### config.mk
export PLATFORM = ihp-sg13g2
export DESIGN_NAME = mdu_iterative_flat
export DESIGN_NICKNAME = d
export VERILOG_FILES = /design/src/rtl/mdu_iterative_if.sv /design/src/rtl/mdu_iterative.sv /design/src/flat_wrapper.sv
export SDC_FILE = /design/constraint.sdc
export NUM_CORES = 1
export LEC_CHECK = 0
export BUFFER_PORTS_ARGS = -buffer_cell sg13g2_buf_1
export CAP_MARGIN = 20
export CELL_PAD_IN_SITES_DETAIL_PLACEMENT = 0
export CELL_PAD_IN_SITES_GLOBAL_PLACEMENT = 1
export CORE_ASPECT_RATIO = 0.6
export CORE_MARGIN = 25
export CORE_UTILIZATION = 45
export CTS_CLUSTER_DIAMETER = 200
export CTS_CLUSTER_SIZE = 5
export DETAILED_ROUTE_END_ITERATION = 10
export PLACE_DENSITY = 0.73
export SKIP_CTS_REPAIR_TIMING = 1
export SLEW_MARGIN = 15
export SYNTH_ARGS = -nofsm -noshare
export SYNTH_HDL_FRONTEND = slang
export SYNTH_SLANG_ARGS = --single-unit
### constraint.sdc
create_clock -name CLK -period 9.25 [get_ports CLK]
set_input_delay 1.85 -clock CLK [delete_from_list [all_inputs] [get_ports CLK]]
set_output_delay 1.85 -clock CLK [all_outputs]
set_load 0.03 [all_outputs]
### src/rtl/mdu_iterative_if.sv
// rtl/mdu_iterative_if.sv - request/response bundle between execute-stage control and the MDU
// master drives the operation request, slave returns the result handshake.
interface mdu_iterative_if #(
  parameter int XLEN = 32
);
  logic            START;
  logic [2:0]      FUNCT3;
  logic [XLEN-1:0] OP_A;
  logic [XLEN-1:0] OP_B;
  logic [XLEN-1:0] RESULT;
  logic            BUSY;
  logic            DONE;

  modport master (
    output START, FUNCT3, OP_A, OP_B,
    input  RESULT, BUSY, DONE
  );

  modport slave (
    input  START, FUNCT3, OP_A, OP_B,
    output RESULT, BUSY, DONE
  );
endinterface

### src/rtl/mdu_iterative.sv
// rtl/mdu_iterative.sv - iterative RV32M multiply/divide unit, one bit per clock
// Magnitudes are iterated unsigned; sign correction and output select happen in FIX.
module mdu_iterative #(
  parameter int XLEN = 32,
  parameter int ITER = 32
) (
  input  logic              CLK,
  input  logic              RST,
  mdu_iterative_if.slave    bus
);

  localparam int CW = $clog2(ITER + 1);

  typedef enum logic [1:0] {S_IDLE, S_CALC, S_FIX} state_e;
  typedef enum logic [1:0] {SP_NONE, SP_DIVZ, SP_OVF} special_e;

  state_e            state_q;
  special_e          special_q;
  logic [2:0]        funct3_q;
  logic [XLEN-1:0]   op_a_q;
  logic [XLEN-1:0]   mag_a_q;
  logic [XLEN-1:0]   mag_b_q;
  logic              neg_q;
  logic [CW-1:0]     count_q;
  logic [2*XLEN-1:0] prod_q;
  logic [XLEN-1:0]   rem_q;
  logic [XLEN-1:0]   quo_q;
  logic [XLEN-1:0]   result_q;
  logic              busy_q;
  logic              done_q;

  // request decode, only meaningful in IDLE
  logic              signed_a_w;
  logic              signed_b_w;
  logic              sign_a_w;
  logic              sign_b_w;
  logic              neg_w;
  logic [XLEN-1:0]   abs_a_w;
  logic [XLEN-1:0]   abs_b_w;
  special_e          special_w;

  always_comb begin
    signed_a_w = 1'b0;
    signed_b_w = 1'b0;
    case (bus.FUNCT3)
      3'b000, 3'b001, 3'b100, 3'b110: begin
        signed_a_w = 1'b1;
        signed_b_w = 1'b1;
      end
      3'b010: signed_a_w = 1'b1;
      default: ;
    endcase
    sign_a_w = signed_a_w & bus.OP_A[XLEN-1];
    sign_b_w = signed_b_w & bus.OP_B[XLEN-1];
    abs_a_w  = sign_a_w ? (~bus.OP_A + 1'b1) : bus.OP_A;
    abs_b_w  = sign_b_w ? (~bus.OP_B + 1'b1) : bus.OP_B;
    // the remainder takes the dividend's sign; quotient and product take the xor
    if (bus.FUNCT3[2] && bus.FUNCT3[1]) begin
      neg_w = sign_a_w;
    end else begin
      neg_w = sign_a_w ^ sign_b_w;
    end
    special_w = SP_NONE;
    if (bus.FUNCT3[2] && (bus.OP_B == '0)) begin
      special_w = SP_DIVZ;
    end else if (bus.FUNCT3[2] && !bus.FUNCT3[0] &&
                 (bus.OP_A == {1'b1, {(XLEN-1){1'b0}}}) &&
                 (bus.OP_B == {XLEN{1'b1}})) begin
      special_w = SP_OVF;
    end
  end

  // one shift-add step: add multiplicand into the upper half, shift the product right
  logic [XLEN:0]     mul_sum_w;
  logic [2*XLEN-1:0] prod_next_w;

  assign mul_sum_w   = {1'b0, prod_q[2*XLEN-1:XLEN]} +
                       (prod_q[0] ? {1'b0, mag_a_q} : {(XLEN+1){1'b0}});
  assign prod_next_w = {mul_sum_w, prod_q[XLEN-1:1]};

  // one restoring step: the 33-bit partial remainder is compared against the divisor
  logic [XLEN:0]     div_shift_w;
  logic              div_ge_w;
  logic [XLEN-1:0]   div_sub_w;

  assign div_shift_w = {rem_q, quo_q[XLEN-1]};
  assign div_ge_w    = div_shift_w >= {1'b0, mag_b_q};
  assign div_sub_w   = div_shift_w[XLEN-1:0] - mag_b_q;

  // sign correction and output select
  logic [2*XLEN-1:0] prod_fix_w;
  logic [XLEN-1:0]   quo_fix_w;
  logic [XLEN-1:0]   rem_fix_w;
  logic [XLEN-1:0]   fix_result_w;

  always_comb begin
    prod_fix_w   = neg_q ? (~prod_q + 1'b1) : prod_q;
    quo_fix_w    = neg_q ? (~quo_q + 1'b1) : quo_q;
    rem_fix_w    = neg_q ? (~rem_q + 1'b1) : rem_q;
    fix_result_w = '0;
    case (special_q)
      SP_DIVZ: fix_result_w = funct3_q[1] ? op_a_q : {XLEN{1'b1}};
      SP_OVF:  fix_result_w = funct3_q[1] ? {XLEN{1'b0}} : {1'b1, {(XLEN-1){1'b0}}};
      default: begin
        if (funct3_q[2]) begin
          fix_result_w = funct3_q[1] ? rem_fix_w : quo_fix_w;
        end else if (funct3_q[1:0] == 2'b00) begin
          fix_result_w = prod_fix_w[XLEN-1:0];
        end else begin
          fix_result_w = prod_fix_w[2*XLEN-1:XLEN];
        end
      end
    endcase
  end

  always_ff @(posedge CLK) begin
    if (RST) begin
      state_q   <= S_IDLE;
      special_q <= SP_NONE;
      funct3_q  <= '0;
      op_a_q    <= '0;
      mag_a_q   <= '0;
      mag_b_q   <= '0;
      neg_q     <= 1'b0;
      count_q   <= '0;
      prod_q    <= '0;
      rem_q     <= '0;
      quo_q     <= '0;
      result_q  <= '0;
      busy_q    <= 1'b0;
      done_q    <= 1'b0;
    end else begin
      done_q <= 1'b0;
      case (state_q)
        S_IDLE: begin
          if (bus.START) begin
            funct3_q  <= bus.FUNCT3;
            op_a_q    <= bus.OP_A;
            mag_a_q   <= abs_a_w;
            mag_b_q   <= abs_b_w;
            neg_q     <= neg_w;
            special_q <= special_w;
            count_q   <= '0;
            prod_q    <= {{XLEN{1'b0}}, abs_b_w};
            rem_q     <= '0;
            quo_q     <= abs_a_w;
            busy_q    <= 1'b1;
            state_q   <= (special_w == SP_NONE) ? S_CALC : S_FIX;
          end
        end
        S_CALC: begin
          count_q <= count_q + 1'b1;
          if (funct3_q[2]) begin
            rem_q <= div_ge_w ? div_sub_w : div_shift_w[XLEN-1:0];
            quo_q <= {quo_q[XLEN-2:0], div_ge_w};
          end else begin
            prod_q <= prod_next_w;
          end
          if (count_q == CW'(ITER - 1)) begin
            state_q <= S_FIX;
          end
        end
        S_FIX: begin
          result_q <= fix_result_w;
          done_q   <= 1'b1;
          busy_q   <= 1'b0;
          state_q  <= S_IDLE;
        end
        default: state_q <= S_IDLE;
      endcase
    end
  end

  assign bus.RESULT = result_q;
  assign bus.BUSY   = busy_q;
  assign bus.DONE   = done_q;

endmodule

### src/flat_wrapper.sv
// flat-port wrapper written by rule: the top's interface ports become plain ports
module mdu_iterative_flat 
#(
  parameter int XLEN = 32,
  parameter int ITER = 32
)
  (CLK, RST, bus_START, bus_FUNCT3, bus_OP_A, bus_OP_B, bus_RESULT, bus_BUSY, bus_DONE);
  mdu_iterative_if #(.XLEN(XLEN)) bus_i ();
  input  logic CLK;
  input  logic RST;
  input wire logic [$bits(bus_i.START)-1:0] bus_START;
  input wire logic [$bits(bus_i.FUNCT3)-1:0] bus_FUNCT3;
  input wire logic [$bits(bus_i.OP_A)-1:0] bus_OP_A;
  input wire logic [$bits(bus_i.OP_B)-1:0] bus_OP_B;
  output wire logic [$bits(bus_i.RESULT)-1:0] bus_RESULT;
  output wire logic [$bits(bus_i.BUSY)-1:0] bus_BUSY;
  output wire logic [$bits(bus_i.DONE)-1:0] bus_DONE;
  assign bus_i.START = bus_START;
  assign bus_i.FUNCT3 = bus_FUNCT3;
  assign bus_i.OP_A = bus_OP_A;
  assign bus_i.OP_B = bus_OP_B;
  assign bus_RESULT = bus_i.RESULT;
  assign bus_BUSY = bus_i.BUSY;
  assign bus_DONE = bus_i.DONE;
  mdu_iterative #(.XLEN(XLEN), .ITER(ITER)) u_core (.CLK(CLK), .RST(RST), .bus(bus_i));
endmodule
==> results of run 1 <==
## cell families (layout without fill, tap and decap cells)
group,count (synthesis),count (layout),synth area share
simple gates,1327,1327,0.275
other cells,1,271,0.000180
xor+xnor,241,241,0.0869
compound gates,821,821,0.203
buf+inv,526,524,0.0989
flops,271,271,0.330
mux,11,11,0.00595
## registers in the layout (all words and copies together), names as in the netlist, 6 cells and up
signal / cells
u_core.bus.RESULT: 32
u_core.count_q: 6
u_core.mag_a_q: 32
u_core.mag_b_q: 32
u_core.op_a_q: 31
u_core.prod_q: 64
u_core.quo_q: 32
u_core.rem_q: 32
## power by group
group / switching [mW] / internal [mW]
clock: 0.460 / 1.03
sequential: 0.0868 / 1.70
combinational: 0.474 / 0.226
## metrics by stage
step | setup WS [ns] | util
floorplan | 5.05 | -
global placement | 4.75 | 0.473
detailed placement | 4.71 | 0.473
CTS | 5.05 | 0.508
global route | 4.85 | 0.508
finish | 4.96 | 0.508
## tightest hold or removal path: cells and delay by family (launching register included)
kind,cells,cell delay (ns)
DFF,1,0.17
AOI/OAI and AO/OA,1,0.05
and+or+nand+nor,1,0.03
## final timing paths
path | start | endpoint | slack (ns) | cells after the start
setup / recovery | bus_OP_A[1] | u_core.state_q[1]$_SDFFE_PP0P_ | 4.96 | 15
hold / removal | u_core.rem_q[28]$_SDFFE_PP0P_ | u_core.rem_q[28]$_SDFFE_PP0P_ | 0.29 | 2
setup reg to reg | u_core.rem_q[1]$_SDFFE_PP0P_ | u_core.rem_q[17]$_SDFFE_PP0P_ | 5.26 | 19
hold reg to reg | u_core.rem_q[28]$_SDFFE_PP0P_ | u_core.rem_q[28]$_SDFFE_PP0P_ | 0.29 | 2
## layer usage
layer   global-route usage  vias to the layer above  share of wire
Metal5            0.000743                        -         0.0037
Metal4             0.00300                       25          0.038
Metal3               0.232                      752           0.54
Metal2               0.235                    10400           0.42
Metal1                   -                    11100              -
## cell type report
class,instances,area (µm²),area share
tie,271,1970,0.0443
clock buffer,66,2970,0.0670
inverter,86,468,0.0106
multi-input combinational,2400,23000,0.518
timing repair buffer,371,2690,0.0607
clock inverter,1,5.44,0.000123
sequential,271,13300,0.299
## cells in the final DEF, fill, tap and decap left out, drive strengths merged
cell	instances
a21o	37
a21oi	321
a221oi	80
a22oi	70
and2	39
and3	9
and4	5
buf	437
dfrbpq	271
inv	87
mux2	9
mux4	2
nand2	389
nand2b	74
nand3	82
nand3b	10
nand4	30
nor2	438
nor2b	32
nor3	101
nor4	31
o21ai	313
or2	54
or3	16
or4	17
tiehi	271
xnor2	150
xor2	91
==> impl_metrics.csv, run 1 <==
group,metric,value,unit
clock_network,cts.path.max_buffers,3,
floorplanning,pin_count,104,
floorplanning,start_util,0.460,
critical_path,critical_path_class,"in -> reg",
yosys,synth_area,40200,µm²
global_route,grt_start_max_net_pins,9,
routing,vias_per_cell,6.43,
sta,finalHoldViolCount,0,
finish,drive_above_1_share,0.0280,
yosys,synthTopCellsByArea,"dfrbpq_1 (33%), nor2_1 (7.8%), a21oi_1 (7.1%)",
clock_network,clk_latency,0.29,ns
routing,route.detailed.drc,0,
critical_path,critPathTopFamily,"simple AND/OR/NAND/NOR gates",
flow_run,maxCapViolCount,0,
placed_design,port_buffers,103,
yosys,synth_cells,3198,
clock_network,cts_tree,"built",
pwr,power_density,89.5,nW/µm²
routing,post_drt_wl_per_cell,33.1,µm
routing,drtIter0Drc,1433,
yosys,synth_largest_area_cell,"dfrbpq_1",
routing,wl,115000,µm
critical_path,path_max_fanout,5,
sta,holdWs,0.289,ns
clock_network,cts_made_buffers,64,
clock_network,cts.sinks,271,
finish,fin_cells,3466,
sta,worstMarginPinSlew,0.497,ns
routing,wl_metal3,61300,µm
sta,drv_fanout,0,
floorplanning,rows,60,
global_route,grt_pass1_wl,167000,µm
global_route,grt_usage,0.118,
yosys,synth_cell_types,37,
yosys,yosysMostFrequentCell,"nor2_1",
critical_path,endpoint_kind,"flip-flop",
floorplanning,die_area,123000,µm²
critical_path,crit_path_frequent_cell,"or4_1",
critical_path,slowest_stage,"or4_1",
yosys,yosys_warnings,1,
critical_path,arrival,4.44,ns
placed_design,place_area,41400,µm²
placed_design,place.gp.congestion,0.543,
finish,diodes,0,
yosys,synth_ff_type,"dfrbpq_1",
pwr,irDropWorstVdd,2.53,mV
clock_network,cts-root-buf,"buf_16",
placed_design,dp_hpwl,94900,µm
pwr,leakage,2860,nW
sta,setup_viol,0,
critical_path,crit_chain,"buf_1, or4_1, or4_1, nor4_2, nand2b_2, or4_1, or4_1, nor3_2, nand2b_2, nor2_2, nand3b_1, or4_1, nor2_2, nor3_1, nor4_2",
routing,wl_metal2,48500,µm
finish,area_growth,10.2,%
run_status,status,"complete, no violations",
yosys,postSynthAreaPerCell,12.6,µm²
clock_network,clkTransAtPathRegs,0.02,ns
floorplanning,fp.coreArea,87400,µm²
yosys,ys_ff_latch,271,
sta,tns,0,ns
yosys,synth-seq-area-share,0.330,
routing,wl_metal4,4330,µm
critical_path,path_buf_inv,1,
floorplanning,die_h,282,µm
floorplanning,tapCellCount,0,
sta,rsz0062_at_grt,"false",
hold_path,hold_path.class,"reg -> reg",
finish,final_area,44400,µm²
finish,fill_cells,5303,
critical_path,startpoint_type,"input port",
global_route,grt_remaining_overflow,0,
critical_path,max_stage_delay,0.33,ns
sta,slew_headroom,0.802,
sta,finalMaxSlewViolations,0,
pwr,total_power,3.97,mW
yosys,yosys-top-cells-count,"nor2_1 (432), nand2_1 (389), buf_1 (365)",
routing,first_pass_iters,5,
floorplanning,die_x,436,µm
critical_path,critPathRequiredTime,9.40,ns
sta,period_share,0.464,
yosys,netlist.area_leader.share,0.330,
sta,fin_skew,0.0124,ns
global_route,grt_pass1_vias,22300,
routing,vias,22300,
sta,period_needed,4.29,ns
global_route,antenna_found_initial,0,
finish,nets,3535,
sta,max_freq,233,MHz
placed_design,post-place-cells,3399,
routing,ant_nets,0,
clock_network,cts_htree_levels,3,
Note: power is estimated with default switching activity, not from simulation.
==> inputs of run 2 (changes only) <==
Clock period 9.25 ns to 4.5 ns, I/O delays scaled along.
==> run 2 against run 1 <==
  * Design area up 0.11%
  * Sequential share of layout area about the same
  * Count of clock-buffer cells in the layout unchanged
  * Sequential cell count unchanged
  * Clock skew about the same
  * Core utilization up 0.058 points
  * Register-to-register slack worse by 4.4 ns
  * First-iteration DRC count up 2.2%
  * Cell count up 0.20%
  * Die area unchanged
  * Largest cell class unchanged
  * Highest routed layer unchanged
==> impl_metrics.csv, run 2 (synthesis results as in run 1) <==
group,metric,value,unit
clock_network,cts.sinks,271,
sta,tns,0,ns
global_route,antenna_found_initial,0,
global_route,grt_pass1_vias,22500,
clock_network,cts.path.max_buffers,3,
critical_path,path_buf_inv,2,
routing,wl,116000,µm
floorplanning,die_h,282,µm
placed_design,post-place-cells,3406,
critical_path,slowest_stage,"a22oi_1",
floorplanning,start_util,0.460,
placed_design,port_buffers,103,
pwr,power_density,184,nW/µm²
sta,period_share,0.817,
floorplanning,tapCellCount,0,
clock_network,cts_htree_levels,3,
floorplanning,pin_count,104,
finish,diodes,0,
finish,regMostFlops,"u_core.prod_q",
critical_path,startpoint_type,"flip-flop",
pwr,comb_power_share,0.178,
routing,vias,22300,
clock_network,clk_latency,0.29,ns
sta,finalHoldViolCount,0,
clock_network,cts_tree,"built",
clock_network,cts-root-buf,"buf_16",
sta,max_freq,272,MHz
floorplanning,die_area,123000,µm²
routing,post_drt_wl_per_cell,33.3,µm
routing,first_pass_iters,5,
sta,worstMarginPinSlew,0.608,ns
routing,ant_nets,0,
critical_path,critPathRequiredTime,4.66,ns
pwr,irDropWorstVdd,3.13,mV
finish,nets,3542,
floorplanning,die_x,436,µm
critical_path,endpoint_kind,"flip-flop",
routing,route.detailed.drc,0,
clock_network,cts_made_buffers,64,
global_route,grt_start_max_net_pins,9,
critical_path,crit_chain,"nand2b_1, nand4_1, nor4_1, o21ai_1, a21o_1, a22oi_1, nor4_1, or4_1, a21oi_2, a21oi_1, a22oi_1, buf_1, buf_1, nand3_1, xnor2_1, o21ai_1",
global_route,grt_remaining_overflow,0,
global_route,grt_pass1_wl,170000,µm
critical_path,r2r_setup_slack,0.83,ns
sta,rsz0062_at_grt,"false",
placed_design,place.gp.congestion,0.542,
global_route,grt_usage,0.120,
sta,slew_headroom,0.758,
clock_network,clkTransAtPathRegs,0.02,ns
floorplanning,fp.coreArea,87400,µm²
finish,area_growth,10.4,%
finish,layout_commonest_cell,"nor2_1",
pwr,power.internal,6.07,mW
critical_path,max_stage_delay,0.39,ns
floorplanning,rows,60,
run_status,status,"complete, no violations",
hold_path,hold_path.class,"reg -> reg",
sta,fin_skew,0.0120,ns
pwr,p_sw,2.11,mW
routing,drtIter0Drc,1464,
critical_path,arrival,3.83,ns
sta,setup_viol,0,
routing,vias_per_cell,6.43,
sta,setup_ws,0.825,ns
finish,drive_above_1_share,0.0279,
finish,largest_reg_flops,64,
finish,layout_common_cells,"nor2_1 (432), nand2_1 (389), buf_1 (378)",
critical_path,critical_path_class,"reg -> reg",
pwr,p_clk_frac,0.374,
finish,fin_cells,3473,
finish,final_area,44400,µm²
critical_path,path_max_fanout,8,
placed_design,dp_hpwl,95800,µm
flow_run,maxCapViolCount,0,
pwr,p_seq_frac,0.448,
placed_design,place_area,41400,µm²
pwr,leakage,2870,nW
sta,finalMaxSlewViolations,0,
pwr,p_sw_frac,0.258,
sta,drv_fanout,0,
placed_design,dp_slack,0.898,ns
sta,period_needed,3.67,ns
critical_path,critPathTopFamily,"compound AO/OA/AOI/OAI gates",
-- run 2: cell types whose count changed in the layout (fill, tap and decap cells not counted), sizes merged --
| cell | before | now |
|---|---|---|
| buf | 437 | 444 |
-- run 2: power groups by stage --
| stage | combinational, mW | clock [mW] | sequential [mW] |
|---|---|---|---|
| 2_1_floorplan | 1.07 | 0 | 3.55 |
| 3_3_place_gp | 1.40 | 0 | 3.68 |
| 3_5_place_dp | 1.41 | 0 | 3.68 |
| 4_1_cts | 1.42 | 3.06 | 3.66 |
| 5_1_grt | 1.60 | 3.18 | 3.68 |
| 6_report | 1.46 | 3.06 | 3.66 |
-- run 2: cell type report --
type | instances | area [µm²]
clock inverter | 1 | 5.44
timing repair buffer | 378 | 2740
tie | 271 | 1970
multi-input combinational | 2400 | 23000
clock buffer | 66 | 2970
fill | 5248 | 43000
sequential | 271 | 13300
inverter | 86 | 468
-- run 2: per-stage QoR --
step                      hold slack, ns  power [mW]  utilization
after floorplan                    0.275        4.62            -
after global placement             0.285        5.08        0.474
after detailed placement           0.292        5.10        0.474
after CTS                          0.298        8.14        0.508
after global routing               0.308        8.46        0.508
final                              0.297        8.18        0.508
-- run 2: worst min-delay path, stage by stage, from the launching register on --
cell      delay [ns]
dfrbpq_1        0.17
nand2_1         0.03
a21oi_1         0.05
-- run 2: layer usage --
| metal | global-route usage | vias to the layer above | wire [µm] |
|---|---|---|---|
| Metal5 | 0 | - | 404 |
| Metal4 | 0.00361 | 34 | 4030 |
| Metal3 | 0.236 | 693 | 62000 |
| Metal2 | 0.239 | 10500 | 49100 |
| Metal1 | - | 11200 | - |
-- run 2: path summary, 6_finish.rpt --
path,start,to,depth (start not counted)
worst min register to register,u_core.bus.RESULT[10]$_SDFFE_PP0P_,u_core.bus.RESULT[10]$_SDFFE_PP0P_,2
worst max register to register,u_core.rem_q[8]$_SDFFE_PP0P_,u_core.rem_q[12]$_SDFFE_PP0P_,16
worst max-delay path,u_core.rem_q[8]$_SDFFE_PP0P_,u_core.rem_q[12]$_SDFFE_PP0P_,16
worst min-delay path,u_core.bus.RESULT[10]$_SDFFE_PP0P_,u_core.bus.RESULT[10]$_SDFFE_PP0P_,2
